[config.mk]
export PLATFORM = ihp-sg13g2
export DESIGN_NAME = omem_client_flat
export DESIGN_NICKNAME = d
export VERILOG_FILES = /design/src/rtl/omem_client_if.sv /design/src/rtl/omem_client.sv /design/src/flat_wrapper.sv
export SDC_FILE = /design/constraint.sdc
export NUM_CORES = 1
export LEC_CHECK = 0
export CAP_MARGIN = 10
export CORE_MARGIN = 18
export CORE_UTILIZATION = 45
export CTS_CLUSTER_DIAMETER = 80
export CTS_CLUSTER_SIZE = 6
export DETAILED_ROUTE_END_ITERATION = 8
export DONT_BUFFER_PORTS = 1
export GPL_TIMING_DRIVEN = 0
export PLACE_DENSITY_LB_ADDON = 0.12
export SYNTH_ARGS = -nofsm -noshare
export SYNTH_HDL_FRONTEND = slang
export SYNTH_SLANG_ARGS = --single-unit
[constraint.sdc]
create_clock -name clk -period 1 [get_ports clk]
set_input_delay 0.05 -clock clk [delete_from_list [all_inputs] [get_ports clk]]
set_output_delay 0.05 -clock clk [all_outputs]
set_load 0.005 [all_outputs]
[src/rtl/omem_client_if.sv]
// PE and router handshake bundle for omem_client.
// The slave modport is the client's view; the master modport is the PE/router side.
interface omem_client_if;
    logic        req_valid;
    logic        req_ready;
    logic        req_first;
    logic        prev_valid;
    logic        prev_ready;
    logic [23:0] prev_pot;
    logic        prev_spike;
    logic        upd_valid;
    logic        upd_ready;
    logic [23:0] upd_pot;
    logic        upd_spike;
    logic        pkt_out_valid;
    logic        pkt_out_ready;
    logic [32:0] pkt_out_data;
    logic        pkt_in_valid;
    logic        pkt_in_ready;
    logic [32:0] pkt_in_data;

    modport slave (
        input  req_valid, req_first, prev_ready, upd_valid, upd_pot, upd_spike,
               pkt_out_ready, pkt_in_valid, pkt_in_data,
        output req_ready, prev_valid, prev_pot, prev_spike, upd_ready,
               pkt_out_valid, pkt_out_data, pkt_in_ready
    );

    modport master (
        output req_valid, req_first, prev_ready, upd_valid, upd_pot, upd_spike,
               pkt_out_ready, pkt_in_valid, pkt_in_data,
        input  req_ready, prev_valid, prev_pot, prev_spike, upd_ready,
               pkt_out_valid, pkt_out_data, pkt_in_ready
    );
endinterface

[src/rtl/omem_client.sv]
// PE-side omem initiator: fetch previous neuron state, hand it to the PE, write back the update.
// Optional response timeout with retry is enabled by defining OMEM_CLIENT_TIMEOUT_EN.
module omem_client #(
    parameter logic [3:0] OMEM_ADDR      = 4'd12,
    parameter logic [3:0] NODE_ADDR      = 4'd3,
    parameter logic [2:0] PE_ID          = 3'd0,
    parameter int         NUM_NEURONS    = 441,
    parameter int         TIMEOUT_CYCLES = 256
) (
    input  logic          clk,
    input  logic          rst_n,
    omem_client_if.slave  bus,
    output logic [8:0]    nrn_cnt,
    output logic          ts_done,
    output logic          err_unexp
`ifdef OMEM_CLIENT_TIMEOUT_EN
    ,
    output logic          err_timeout
`endif
);

    typedef enum logic [2:0] {
        ST_IDLE     = 3'd0,
        ST_SEND_REQ = 3'd1,
        ST_WAIT_RSP = 3'd2,
        ST_PRESENT  = 3'd3,
        ST_WAIT_UPD = 3'd4,
        ST_SEND_WR  = 3'd5
    } state_t;

    if (NUM_NEURONS < 1 || NUM_NEURONS > 512 || TIMEOUT_CYCLES < 1) begin : g_param_check
        $error("omem_client: NUM_NEURONS must be 1..512 and TIMEOUT_CYCLES >= 1");
    end

    function automatic logic [32:0] build_pkt(input logic rd, input logic [24:0] payload);
        return {OMEM_ADDR, PE_ID, rd, payload};
    endfunction

    state_t      state_r, next_state_s;
    logic        req_ready_r, prev_valid_r, upd_ready_r, pkt_out_valid_r, pkt_in_ready_r;
    logic [32:0] pkt_out_data_r;
    logic [23:0] prev_pot_r;
    logic        prev_spike_r;
    logic [8:0]  nrn_cnt_r;
    logic        ts_done_r;
    logic        err_unexp_r;

    logic req_xfer_s, prev_xfer_s, upd_xfer_s, pkt_out_xfer_s, pkt_in_xfer_s;
    logic rsp_ok_s, tmo_fire_s;

    assign req_xfer_s     = bus.req_valid     && req_ready_r;
    assign prev_xfer_s    = prev_valid_r      && bus.prev_ready;
    assign upd_xfer_s     = bus.upd_valid     && upd_ready_r;
    assign pkt_out_xfer_s = pkt_out_valid_r   && bus.pkt_out_ready;
    assign pkt_in_xfer_s  = bus.pkt_in_valid  && pkt_in_ready_r;
    // Only a read response addressed to this node and PE, seen while waiting for it, is accepted.
    assign rsp_ok_s = pkt_in_xfer_s && (state_r == ST_WAIT_RSP)
                    && (bus.pkt_in_data[32:29] == NODE_ADDR)
                    && (bus.pkt_in_data[28:25] == {PE_ID, 1'b1});

`ifdef OMEM_CLIENT_TIMEOUT_EN
    localparam int TMO_W = $clog2(TIMEOUT_CYCLES + 1);
    logic [TMO_W-1:0] tmo_cnt_r;
    logic             err_timeout_r;

    assign tmo_fire_s = (state_r == ST_WAIT_RSP) && !rsp_ok_s
                      && (tmo_cnt_r == TMO_W'(TIMEOUT_CYCLES - 1));

    // Response wait counter and sticky timeout flag.
    always_ff @(posedge clk or negedge rst_n) begin
        if (!rst_n) begin
            tmo_cnt_r     <= {TMO_W{1'b0}};
            err_timeout_r <= 1'b0;
        end else begin
            tmo_cnt_r     <= (state_r == ST_WAIT_RSP && !tmo_fire_s) ? tmo_cnt_r + TMO_W'(1)
                                                                     : {TMO_W{1'b0}};
            err_timeout_r <= err_timeout_r | tmo_fire_s;
        end
    end

    assign err_timeout = err_timeout_r;
`else
    assign tmo_fire_s = 1'b0;
`endif

    // Next-state logic.
    always_comb begin
        next_state_s = state_r;
        case (state_r)
            ST_IDLE: begin
                if (req_xfer_s) begin
                    next_state_s = bus.req_first ? ST_WAIT_UPD : ST_SEND_REQ;
                end else begin
                    next_state_s = ST_IDLE;
                end
            end
            ST_SEND_REQ: begin
                if (pkt_out_xfer_s) next_state_s = ST_WAIT_RSP;
                else                next_state_s = ST_SEND_REQ;
            end
            ST_WAIT_RSP: begin
                if (rsp_ok_s)        next_state_s = ST_PRESENT;
                else if (tmo_fire_s) next_state_s = ST_SEND_REQ;
                else                 next_state_s = ST_WAIT_RSP;
            end
            ST_PRESENT: begin
                if (prev_xfer_s) next_state_s = ST_WAIT_UPD;
                else             next_state_s = ST_PRESENT;
            end
            ST_WAIT_UPD: begin
                if (upd_xfer_s) next_state_s = ST_SEND_WR;
                else            next_state_s = ST_WAIT_UPD;
            end
            ST_SEND_WR: begin
                if (pkt_out_xfer_s) next_state_s = ST_IDLE;
                else                next_state_s = ST_SEND_WR;
            end
            default: next_state_s = ST_IDLE;
        endcase
    end

    // State register and handshake outputs, registered from the next state.
    always_ff @(posedge clk or negedge rst_n) begin
        if (!rst_n) begin
            state_r         <= ST_IDLE;
            req_ready_r     <= 1'b0;
            prev_valid_r    <= 1'b0;
            upd_ready_r     <= 1'b0;
            pkt_out_valid_r <= 1'b0;
            pkt_in_ready_r  <= 1'b0;
        end else begin
            state_r         <= next_state_s;
            req_ready_r     <= (next_state_s == ST_IDLE);
            prev_valid_r    <= (next_state_s == ST_PRESENT);
            upd_ready_r     <= (next_state_s == ST_WAIT_UPD);
            pkt_out_valid_r <= (next_state_s == ST_SEND_REQ) || (next_state_s == ST_SEND_WR);
            pkt_in_ready_r  <= 1'b1;
        end
    end

    // Outgoing packet, fetched value and error capture.
    always_ff @(posedge clk or negedge rst_n) begin
        if (!rst_n) begin
            pkt_out_data_r <= 33'd0;
            prev_pot_r     <= 24'd0;
            prev_spike_r   <= 1'b0;
            err_unexp_r    <= 1'b0;
        end else begin
            if (req_xfer_s && !bus.req_first) begin
                pkt_out_data_r <= build_pkt(1'b1, {15'd0, nrn_cnt_r, 1'b0});
            end else if (upd_xfer_s) begin
                pkt_out_data_r <= build_pkt(1'b0, {bus.upd_pot, bus.upd_spike});
            end else begin
                pkt_out_data_r <= pkt_out_data_r;
            end
            if (rsp_ok_s) begin
                prev_pot_r   <= bus.pkt_in_data[24:1];
                prev_spike_r <= bus.pkt_in_data[0];
            end else begin
                prev_pot_r   <= prev_pot_r;
                prev_spike_r <= prev_spike_r;
            end
            err_unexp_r <= err_unexp_r | (pkt_in_xfer_s && !rsp_ok_s);
        end
    end

    // Neuron counter with end-of-timestep pulse.
    always_ff @(posedge clk or negedge rst_n) begin
        if (!rst_n) begin
            nrn_cnt_r <= 9'd0;
            ts_done_r <= 1'b0;
        end else if (state_r == ST_SEND_WR && pkt_out_xfer_s) begin
            if (nrn_cnt_r == 9'(NUM_NEURONS - 1)) begin
                nrn_cnt_r <= 9'd0;
                ts_done_r <= 1'b1;
            end else begin
                nrn_cnt_r <= nrn_cnt_r + 9'd1;
                ts_done_r <= 1'b0;
            end
        end else begin
            nrn_cnt_r <= nrn_cnt_r;
            ts_done_r <= 1'b0;
        end
    end

    assign bus.req_ready     = req_ready_r;
    assign bus.prev_valid    = prev_valid_r;
    assign bus.prev_pot      = prev_pot_r;
    assign bus.prev_spike    = prev_spike_r;
    assign bus.upd_ready     = upd_ready_r;
    assign bus.pkt_out_valid = pkt_out_valid_r;
    assign bus.pkt_out_data  = pkt_out_data_r;
    assign bus.pkt_in_ready  = pkt_in_ready_r;
    assign nrn_cnt           = nrn_cnt_r;
    assign ts_done           = ts_done_r;
    assign err_unexp         = err_unexp_r;

endmodule

[src/flat_wrapper.sv]
// flat-port wrapper written by rule: the top's interface ports become plain ports
module omem_client_flat 
#(
    parameter logic [3:0] OMEM_ADDR      = 4'd12,
    parameter logic [3:0] NODE_ADDR      = 4'd3,
    parameter logic [2:0] PE_ID          = 3'd0,
    parameter int         NUM_NEURONS    = 441,
    parameter int         TIMEOUT_CYCLES = 256
)
  (clk, rst_n, nrn_cnt, ts_done, err_unexp, bus_req_valid, bus_req_first, bus_prev_ready, bus_upd_valid, bus_upd_pot, bus_upd_spike, bus_pkt_out_ready, bus_pkt_in_valid, bus_pkt_in_data, bus_req_ready, bus_prev_valid, bus_prev_pot, bus_prev_spike, bus_upd_ready, bus_pkt_out_valid, bus_pkt_out_data, bus_pkt_in_ready);
  omem_client_if bus_i ();
  input  logic clk;
  input  logic rst_n;
  output logic [8:0] nrn_cnt;
  output logic ts_done;
  output logic err_unexp;
  input wire logic [$bits(bus_i.req_valid)-1:0] bus_req_valid;
  input wire logic [$bits(bus_i.req_first)-1:0] bus_req_first;
  input wire logic [$bits(bus_i.prev_ready)-1:0] bus_prev_ready;
  input wire logic [$bits(bus_i.upd_valid)-1:0] bus_upd_valid;
  input wire logic [$bits(bus_i.upd_pot)-1:0] bus_upd_pot;
  input wire logic [$bits(bus_i.upd_spike)-1:0] bus_upd_spike;
  input wire logic [$bits(bus_i.pkt_out_ready)-1:0] bus_pkt_out_ready;
  input wire logic [$bits(bus_i.pkt_in_valid)-1:0] bus_pkt_in_valid;
  input wire logic [$bits(bus_i.pkt_in_data)-1:0] bus_pkt_in_data;
  output wire logic [$bits(bus_i.req_ready)-1:0] bus_req_ready;
  output wire logic [$bits(bus_i.prev_valid)-1:0] bus_prev_valid;
  output wire logic [$bits(bus_i.prev_pot)-1:0] bus_prev_pot;
  output wire logic [$bits(bus_i.prev_spike)-1:0] bus_prev_spike;
  output wire logic [$bits(bus_i.upd_ready)-1:0] bus_upd_ready;
  output wire logic [$bits(bus_i.pkt_out_valid)-1:0] bus_pkt_out_valid;
  output wire logic [$bits(bus_i.pkt_out_data)-1:0] bus_pkt_out_data;
  output wire logic [$bits(bus_i.pkt_in_ready)-1:0] bus_pkt_in_ready;
  assign bus_i.req_valid = bus_req_valid;
  assign bus_i.req_first = bus_req_first;
  assign bus_i.prev_ready = bus_prev_ready;
  assign bus_i.upd_valid = bus_upd_valid;
  assign bus_i.upd_pot = bus_upd_pot;
  assign bus_i.upd_spike = bus_upd_spike;
  assign bus_i.pkt_out_ready = bus_pkt_out_ready;
  assign bus_i.pkt_in_valid = bus_pkt_in_valid;
  assign bus_i.pkt_in_data = bus_pkt_in_data;
  assign bus_req_ready = bus_i.req_ready;
  assign bus_prev_valid = bus_i.prev_valid;
  assign bus_prev_pot = bus_i.prev_pot;
  assign bus_prev_spike = bus_i.prev_spike;
  assign bus_upd_ready = bus_i.upd_ready;
  assign bus_pkt_out_valid = bus_i.pkt_out_valid;
  assign bus_pkt_out_data = bus_i.pkt_out_data;
  assign bus_pkt_in_ready = bus_i.pkt_in_ready;
  omem_client #(.OMEM_ADDR(OMEM_ADDR), .NODE_ADDR(NODE_ADDR), .PE_ID(PE_ID), .NUM_NEURONS(NUM_NEURONS), .TIMEOUT_CYCLES(TIMEOUT_CYCLES)) u_core (.clk(clk), .rst_n(rst_n), .bus(bus_i), .nrn_cnt(nrn_cnt), .ts_done(ts_done), .err_unexp(err_unexp));
endmodule
==> results of run 1 <==
timing repair:
action                                  in CTS  in global routing
hold buffers                                56                  1
setup buffers                               23                  8
endpoints found under the hold margin      129                 72
endpoints found under the setup margin      67                 56
pin swaps                                   12                  9
resized for setup                           51                 29
placed cells by master (no fill, tap or decap), drive strengths merged:
cell,n
nand2,47
nand3,5
and2,10
nand4,4
and4,1
o21ai,10
or3,1
nand2b,2
mux2,30
nand3b,3
nor2b,1
xnor2,6
dfrbpq,71
nor3,6
inv,18
a21o,5
nor4,6
and3,2
tielo,5
a221oi,1
buf,73
tiehi,1
a22oi,1
nor2,9
dlygate4sd3,57
a21oi,26
layout make-up:
class	instances	share of cell area
sequential	71	0.452
tie	6	0.00563
buffer	16	0.0263
multi-input combinational	176	0.256
inverter	9	0.00704
clock inverter	9	0.00634
timing repair buffer	97	0.196
clock buffer	17	0.0507
state kept, by name (all words and copies together), names as in the netlist:
name	flops
u_core.bus.pkt_out_data	27
u_core.bus.prev_spike	1
u_core.bus.req_ready	1
u_core.nrn_cnt	9
u_core.bus.pkt_in_ready	1
u_core.state_r	3
u_core.bus.pkt_out_valid	1
u_core.ts_done	1
u_core.bus.upd_ready	1
u_core.bus.prev_pot	24
u_core.err_unexp	1
u_core.bus.prev_valid	1
critical path: cells and delay by family, from the launching register on:
family / cells / cell delay, ns
simple gates: 2 / 0.22
flops: 1 / 0.20
buf+inv: 5 / 0.41
mux: 1 / 0.13
cell families after synthesis:
kind of cell           synth area share
AO/OA/AOI/OAI                    0.0742
flip-flops                        0.621
buffers and inverters            0.0399
AND/OR/NAND/NOR                   0.149
other                           0.00259
XOR/XNOR                         0.0156
multiplexers                     0.0972
metal layers:
metal | wire length (um) | part of all wire | vias up
Metal1 | - | - | 1237
Metal2 | 6920 | 0.56 | 1055
Metal3 | 5320 | 0.43 | 12
Metal4 | 102 | 0.0083 | 0
Metal5 | 0 | 0 | -
metrics by stage:
step	cell area, sq um	cells
2_1_floorplan	5640	282
3_3_place_gp	5640	282
3_5_place_dp	5740	296
4_1_cts	7560	396
5_1_grt	7730	401
6_report	7730	401
power groups by stage:
stage               sequential, mW  combinational (mW)  clock [mW]
floorplan                     4.76               0.643           0
global placement              4.88               0.760           0
detailed placement            4.88               0.811           0
CTS                           4.86                1.11        2.06
global route                  4.91                1.38        2.18
finish                        4.85                1.24        2.00
final timing paths:
path	startpoint	slack (ns)	endpoint
hold / removal	rst_n	-0.18	u_core.bus.prev_pot[15]
setup / recovery	u_core.state_r[2]	-0.08	u_core.bus.prev_pot[10]
min in group clk	bus_upd_valid	0.06	u_core.bus.upd_ready
max in group asynchronous	rst_n	1.14	u_core.bus.pkt_out_data[15]
setup reg to reg	u_core.state_r[2]	-0.08	u_core.bus.prev_pot[10]
hold reg to reg	u_core.bus.pkt_out_data[14]	0.31	u_core.bus.pkt_out_data[14]
==> flow_metrics.py, run 1 <==
metrics = {
    "cells_and_area": {
        "final_core_util": 0.636,
        "areaGrowthSynthToFinish_pct": 38.1,
        "n_fill_cell": 575,
        "multi_input_area_sq_mm": 0.00198,
        "nets": 460,
        "regArea_sq_mm": 0.00349,
        "diodes": 0,
        "drive_above_1_share": 0.190,
    },
    "synthesis": {
        "yosysUniqueCellTypes": 29,
        "synthTopCellsByCount": "dfrbpq_1, nand2_1, mux2_1",
        "synth_area_leader_cell": "dfrbpq_1",
        "avgSynthCellArea_sq_um": 20.1,
        "ys.flop_type": "dfrbpq_1",
        "synth_top_area_share": 0.621,
        "synthTopCellsByArea": "dfrbpq_1, mux2_1, nand2_1",
        "synth_most_common_cell": "dfrbpq_1",
        "synth_area_sq_mm": 0.00560,
        "ys.warnings.count": 1,
        "synth_seq_cells": 71,
        "synth.yosys.seq_area_share": 0.621,
        "syn_inst": 278,
    },
    "detailed_routing": {
        "drtIter0Drc": 67,
        "drt_wl_total_mm": 12.3,
        "ant_nets": 0,
        "dr_total_vias": 2304,
        "viasPerCell": 5.75,
        "drc": 0,
        "wl_per_cell_um": 30.8,
        "dr.pass1.iters": 4,
    },
    "sta": {
        "tns_ns": -1.64,
        "fin_crit_ns": 1.08,
        "worst_pin_slew_ns": 0.189,
        "finalCritPeriodShare": 1.08,
        "hold_viol_final": 71,
        "rsz0062_at_grt": "true",
        "drv_fanout": 1,
        "timing.slew.headroom": 0.925,
        "fin_skew_ns": 0.00262,
        "setup_slack_ns": -0.0764,
        "max_freq_mhz": 929,
        "final-max-slew-violation-count": 0,
        "fin_worst_hold_slack_ns": -0.181,
        "setup_viol": 29,
    },
    "worst_setup_path": {
        "critPathSlowestCell": "dfrbpq_2",
        "crit_chain": "buf_8 > nor4_2 > nand3_1 > buf_4 > buf_16 > buf_16 > buf_16 > mux2_1",
        "worstPathArrival_ns": 1.29,
        "end_kind": "flop",
        "slowest_delay_ns": 0.20,
        "start_kind": "flop",
        "critPathRequiredTime_ns": 1.21,
        "critPathKind": "reg -> reg",
        "crit_top_cell": "buf_16",
        "ff2ff_path_depth": 8,
        "crit_fanout": 8,
    },
    "die": {
        "initial_core_util": 0.461,
        "fp.dieArea_sq_mm": 0.0218,
        "pin_count": 140,
        "core_sq_mm": 0.0122,
        "fp.dieH_um": 148,
        "rows": 29,
        "die_x_um": 148,
        "nWellTaps": 0,
    },
    "grt": {
        "overflow": 0,
        "antenna_found_initial": 0,
        "metal2_usage": 0.205,
        "grt_busiest_layer": "Metal2",
        "grtUsagemetal3": 0.119,
        "track_usage": 0.0785,
        "grt_pass1_wl_mm": 18.4,
        "grt_use_metal4": 0,
        "grt_pass1_vias": 2471,
        "grt_max_degree": 72,
    },
    "clock_network": {
        "cts_tree": "built",
        "clkTransAtPathRegs_ns": 0.03,
        "cts.path.max_buffers": 2,
        "cts_buffers": 17,
        "cts_root_buffer": "buf_4",
        "clock_sinks": 71,
        "htree_levels": 4,
        "clock_latency_ns": 0.33,
    },
    "power_and_ir_drop": {
        "p_leak_nw": 344,
        "p_clk_frac": 0.248,
        "p_int_mw": 6.53,
        "p_switching_mw": 1.57,
        "combPwrFrac": 0.154,
        "ir_drop_mv": 14.5,
        "p_seq_frac": 0.599,
        "switching_share": 0.193,
        "power_mw": 8.10,
        "pwr_density_cell_mw_per_mm2": 1050,
    },
    "place": {
        "place_congestion": 0.586,
        "pre_cts_slack_ns": -0.588,
        "place_hpwl_mm": 8.50,
        "portBuffers": 0,
    },
    "run_status": {
        "violations": "hold timing, fanout limit, setup timing",
        "outcome": "finished, violations left",
    },
    "flow_run": {
        "drv_cap": 0,
    },
    "min_path": {
        "hold_path.class": "in -> async",
    },
}
Note: power is estimated with default switching activity, not from simulation.
==> inputs of run 2 (changes only) <==
--- a/config.mk
+++ b/config.mk
@@ -7,7 +7,7 @@
 export LEC_CHECK = 0
 export CAP_MARGIN = 10
 export CORE_MARGIN = 18
-export CORE_UTILIZATION = 45
+export CORE_UTILIZATION = 50
 export CTS_CLUSTER_DIAMETER = 80
 export CTS_CLUSTER_SIZE = 6
 export DETAILED_ROUTE_END_ITERATION = 8
==> run 2 against run 1 <==
The flow still finishes with violations (hold timing, fanout limit, setup timing). Largest cell class unchanged. Clock-buffer cell count stayed put. Clock skew is essentially flat. Register-to-register slack got worse by 0.05 ns. Sequential cell count unchanged. Final cell count up 1.5%. Sequential power barely moved. Routed wire length increased by 8.3%. Worst hold slack better by 0.0058 ns. Power is essentially flat.
==> flow_metrics.py, run 2 (synthesis gave the netlist of run 1 again) <==
metrics = {
    "sta": {
        "fin_skew_ns": 0.00247,
        "hold_viol_final": 71,
        "finalCritPeriodShare": 1.13,
        "timing.slew.headroom": 0.919,
        "setup_viol": 37,
        "fin_crit_ns": 1.13,
        "fin_worst_hold_slack_ns": -0.175,
        "drv_fanout": 1,
        "max_freq_mhz": 884,
        "setup_slack_ns": -0.131,
        "worst_pin_slew_ns": 0.202,
        "final-max-slew-violation-count": 0,
        "rsz0062_at_grt": "true",
    },
    "grt": {
        "overflow": 0,
        "grt_pass1_vias": 2590,
        "grt_pass1_wl_mm": 19.4,
        "antenna_found_initial": 0,
        "track_usage": 0.0897,
        "grt_max_degree": 72,
    },
    "clock_network": {
        "clkTransAtPathRegs_ns": 0.03,
        "cts_tree": "built",
        "cts_root_buffer": "buf_4",
        "htree_levels": 4,
        "clock_latency_ns": 0.33,
        "cts.path.max_buffers": 2,
        "cts_buffers": 17,
        "clock_sinks": 71,
    },
    "die": {
        "nWellTaps": 0,
        "core_sq_mm": 0.0107,
        "die_x_um": 142,
        "initial_core_util": 0.522,
        "rows": 27,
        "fp.dieH_um": 142,
        "pin_count": 140,
        "fp.dieArea_sq_mm": 0.0201,
    },
    "place": {
        "place_congestion": 0.530,
        "dpl_cell_area_sq_mm": 0.00574,
        "pre_cts_slack_ns": -0.679,
        "place_hpwl_mm": 8.85,
        "portBuffers": 0,
    },
    "worst_setup_path": {
        "critPathRequiredTime_ns": 1.21,
        "critPathKind": "reg -> reg",
        "crit_fanout": 8,
        "end_kind": "flop",
        "worstPathArrival_ns": 1.34,
        "start_kind": "flop",
    },
    "power_and_ir_drop": {
        "combPwrFrac": 0.152,
        "switching_share": 0.199,
        "p_seq_frac": 0.602,
        "p_switching_mw": 1.61,
        "p_int_mw": 6.49,
        "p_clk_frac": 0.247,
        "ir_drop_mv": 7.82,
        "p_leak_nw": 255,
        "pwr_density_cell_mw_per_mm2": 1040,
    },
    "detailed_routing": {
        "drtIter0Drc": 147,
        "drc": 0,
        "wl_metal4_um": 273,
        "drt_wl_total_mm": 13.4,
        "dr.pass1.iters": 4,
        "ant_nets": 0,
        "wl_metal2_mm": 7.51,
        "dr_wl_metal3_mm": 5.57,
        "dr_total_vias": 2521,
        "wl_per_cell_um": 32.8,
        "viasPerCell": 6.19,
    },
    "cells_and_area": {
        "multi_input_area_sq_mm": 0.00197,
        "diodes": 0,
        "n_fill_cell": 445,
        "regArea_sq_mm": 0.00349,
        "final_cell_mix": "dfrbpq_1, dlygate4sd3_1, nand2_1",
        "nets": 466,
        "areaGrowthSynthToFinish_pct": 38.8,
        "drive_above_1_share": 0.179,
        "final_area_sq_mm": 0.00777,
        "largest_reg_flops": 27,
        "layout_commonest_cell": "dfrbpq_1",
    },
    "run_status": {
        "outcome": "finished, violations left",
        "violations": "hold timing, fanout limit, setup timing",
    },
    "flow_run": {
        "drv_cap": 0,
    },
    "min_path": {
        "hold_path.class": "in -> async",
    },
}
[run 2: changes by cell type in the layout (fill, tap and decap cells not counted), sizes merged]
cell	delta
buf	+6
[run 2: timing repair]
item	CTS	global route
pin swaps	14	17
endpoints found under the hold margin	130	72
hold buffers	56	1
setup buffers	19	17
gates resized for setup	51	30
setup endpoints to repair	67	60
[run 2: path summary, 6_finish.rpt]
check	from	endpoint	slack (ns)	depth (start not counted)
min in group clk	bus_upd_valid	u_core.bus.upd_ready	0.05	4
worst min-delay path	rst_n	u_core.bus.prev_pot[17]	-0.17	0
worst max-delay path	u_core.state_r[2]	u_core.bus.prev_pot[15]	-0.13	8
worst min register to register	u_core.bus.pkt_out_data[15]	u_core.bus.pkt_out_data[15]	0.31	2
max in group asynchronous	rst_n	u_core.ts_done	1.12	0
worst max register to register	u_core.state_r[2]	u_core.bus.prev_pot[15]	-0.13	8
[run 2: metal layers]
metal   share of wire  global-route usage  up-vias
Metal1              -                   -     1254
Metal2           0.56               0.236     1204
Metal3           0.42               0.134       63
Metal4          0.020                   0        0
Metal5              0                   0        -
[run 2: cell type report]
class,count,area share
inverter,9,0.00654
clock buffer,17,0.0504
multi-input combinational,176,0.253
clock inverter,9,0.00631
buffer,16,0.0229
tie,6,0.00560
sequential,71,0.449
timing repair buffer,103,0.206
[run 2: through the flow]
stage | std cells | power [mW] | setup TNS, ns | utilization
finish | 407 | 8.10 | -3.29 | 0.724
global route | 407 | 8.42 | -5.40 | 0.724
CTS | 394 | 8.02 | -3.03 | 0.703
detailed placement | 296 | 5.72 | -22.94 | 0.535
global placement | 282 | 5.65 | -8.41 | 0.526
floorplan | 282 | 5.41 | -0.000697 | -
[run 2: critical path: stages (launching register included)]
cell and delay (ns):
dfrbpq_1 0.20, buf_8 0.09, nor4_2 0.11, nand3_1 0.13
buf_4 0.12, buf_16 0.08, buf_16 0.07, buf_16 0.07
mux2_1 0.14
[run 2: power by group through the flow]
| stage | clock, mW | sequential [mW] | combinational, mW |
|---|---|---|---|
| 2_1_floorplan | 0 | 4.76 | 0.643 |
| 3_3_place_gp | 0 | 4.90 | 0.752 |
| 3_5_place_dp | 0 | 4.90 | 0.815 |
| 4_1_cts | 2.04 | 4.87 | 1.11 |
| 5_1_grt | 2.15 | 4.93 | 1.34 |
| 6_report | 2.00 | 4.87 | 1.23 |
==> inputs of run 3 (changes only) <==
--- a/config.mk
+++ b/config.mk
@@ -6,13 +6,14 @@
 export NUM_CORES = 1
 export LEC_CHECK = 0
 export CAP_MARGIN = 10
-export CORE_MARGIN = 18
-export CORE_UTILIZATION = 50
+export CORE_MARGIN = 20
+export CORE_UTILIZATION = 37
 export CTS_CLUSTER_DIAMETER = 80
 export CTS_CLUSTER_SIZE = 6
 export DETAILED_ROUTE_END_ITERATION = 8
 export DONT_BUFFER_PORTS = 1
 export GPL_TIMING_DRIVEN = 0
+export HOLD_SLACK_MARGIN = 0.05
 export PLACE_DENSITY_LB_ADDON = 0.12
 export SYNTH_ARGS = -nofsm -noshare
 export SYNTH_HDL_FRONTEND = slang
==> run 3 against run 2 <==
The flow still finishes with violations (hold timing, fanout limit, setup timing). Critical endpoint is now u_core.nrn_cnt[8]. Largest cell class unchanged. Sequential power is essentially flat. Clock-buffer cell count stayed put. Sequential share of layout area up 0.58 points. Worst hold slack lost 0.0020 ns. Final cell count down 1.2%. Register-to-register slack hardly changed.
==> flow_metrics.py, run 3 (synthesis gave the netlist of run 1 again) <==
metrics = {
    "clock_network": {
        "cts_hold_buf": 56,
        "cts_root_buffer": "buf_4",
        "clock_sinks": 71,
        "cts_tree": "built",
        "htree_levels": 4,
        "clkTransAtPathRegs_ns": 0.03,
        "clock_latency_ns": 0.33,
        "cts_buffers": 17,
        "cts.path.max_buffers": 2,
    },
    "worst_setup_path": {
        "worstPathArrival_ns": 1.34,
        "critPathSlowestCell": "dfrbpq_2",
        "critPathRequiredTime_ns": 1.22,
        "path_buf_inv": 3,
        "crit_top_cell": "buf_1",
        "reg2reg_slack_ns": -0.12,
        "cp_top_family": "simple AND/OR/NAND/NOR gates",
        "crit_fanout": 7,
        "slowest_delay_ns": 0.19,
        "critPathKind": "reg -> reg",
        "rr_endpoint": "u_core.nrn_cnt[8]",
        "crit_chain": "buf_1 > nand2b_2 > buf_1 > buf_1 > nor3_2 > and3_1 > a21o_1",
        "r2r_start": "u_core.state_r[1]",
        "start_kind": "flop",
        "ff2ff_path_depth": 7,
        "end_kind": "flop",
    },
    "sta": {
        "hold_viol_final": 71,
        "setup_slack_ns": -0.124,
        "worst_pin_slew_ns": 0.187,
        "fin_crit_ns": 1.12,
        "timing.slew.headroom": 0.925,
        "fin_skew_ns": 0.00283,
        "fin_worst_hold_slack_ns": -0.177,
        "finalCritPeriodShare": 1.12,
        "rsz0062_at_grt": "true",
        "final-max-slew-violation-count": 0,
        "max_freq_mhz": 890,
        "drv_fanout": 1,
        "setup_viol": 32,
    },
    "grt": {
        "grt_pass1_vias": 2646,
        "grt_max_degree": 72,
        "grt_pass1_wl_mm": 20.5,
        "antenna_found_initial": 0,
        "track_usage": 0.0713,
        "overflow": 0,
    },
    "cells_and_area": {
        "largest_reg_flops": 27,
        "areaGrowthSynthToFinish_pct": 37.2,
        "nets": 461,
        "drive_above_1_share": 0.174,
        "layout_commonest_cell": "dfrbpq_1",
        "final_cell_mix": "dfrbpq_1, dlygate4sd3_1, nand2_1",
        "diodes": 0,
        "final_core_util": 0.536,
    },
    "place": {
        "place_congestion": 0.514,
        "portBuffers": 0,
        "place_hpwl_mm": 9.44,
    },
    "detailed_routing": {
        "viasPerCell": 5.87,
        "dr_total_vias": 2360,
        "drc": 0,
        "ant_nets": 0,
        "drt_wl_total_mm": 13.7,
        "dr.pass1.iters": 4,
        "wl_per_cell_um": 34.2,
        "drtIter0Drc": 73,
    },
    "power_and_ir_drop": {
        "pwr_density_cell_mw_per_mm2": 1050,
        "power_mw": 8.09,
        "p_leak_nw": 477,
        "ir_drop_mv": 17.8,
    },
    "die": {
        "nWellTaps": 0,
        "initial_core_util": 0.390,
        "fp.dieH_um": 163,
        "rows": 31,
        "die_x_um": 163,
        "pin_count": 140,
        "core_sq_mm": 0.0143,
        "fp.dieArea_sq_mm": 0.0266,
    },
    "min_path": {
        "hold_path.class": "in -> async",
    },
    "flow_run": {
        "drv_cap": 0,
    },
    "run_status": {
        "outcome": "finished, violations left",
        "violations": "hold timing, fanout limit, setup timing",
    },
}
==> run 3: report_power, final <==
part / internal, mW / total, mW / switching [mW]
sequential: 4.57 / 4.87 / 0.304
clock: 1.23 / 2.03 / 0.795
combinational: 0.684 / 1.19 / 0.508
total: 6.48 / 8.09 / 1.61
==> run 3: through the flow <==
stage / std cells / setup TNS [ns] / area (sq um) / setup WS, ns / hold WS [ns]
2_1_floorplan: 282 / -0.000697 / 5640 / -0.000348 / 0.147
3_3_place_gp: 282 / -8.29 / 5640 / -0.297 / 0.158
3_5_place_dp: 296 / -22.19 / 5740 / -0.632 / 0.161
4_1_cts: 396 / -3.47 / 7550 / -0.142 / -0.161
5_1_grt: 402 / -5.11 / 7680 / -0.194 / -0.195
6_report: 402 / -2.47 / 7680 / -0.124 / -0.177
==> run 3: area by class of cell <==
type | count | area [sq um]
buffer | 16 | 192
clock buffer | 17 | 392
tie | 6 | 43.5
multi-input combinational | 176 | 1950
timing repair buffer | 98 | 1520
sequential | 71 | 3490
clock inverter | 9 | 49.0
fill | 771 | 6660
inverter | 9 | 52.6
==> run 3: worst max path at each step <==
stage | start | end | slack (ns) | cells after the start
after floorplan | u_core.state_r[0] | u_core.nrn_cnt[5] | -0.0003 | 5
after global placement | u_core.nrn_cnt[4] | u_core.ts_done | -0.30 | 2
after detailed placement | u_core.state_r[2] | u_core.bus.prev_pot[19] | -0.63 | 9
after CTS | u_core.state_r[0] | u_core.bus.prev_pot[9] | -0.14 | 8
after global routing | u_core.state_r[1] | u_core.nrn_cnt[8] | -0.19 | 7
final | u_core.state_r[1] | u_core.nrn_cnt[8] | -0.12 | 7
==> run 3: what timing repair did <==
item / in CTS / in global routing
setup buffers: 21 / 9
resized for setup: 52 / 25
setup endpoints to repair: 68 / 54
pin swaps: 12 / 8
hold endpoints to repair: 132 / 71
==> run 3: layer usage <==
metal   GRT usage  routed length (um)  part of all wire
Metal2      0.184                7700              0.56
Metal5          0                   0                 0
Metal3      0.110                5960              0.43
Metal4          0                  72            0.0052
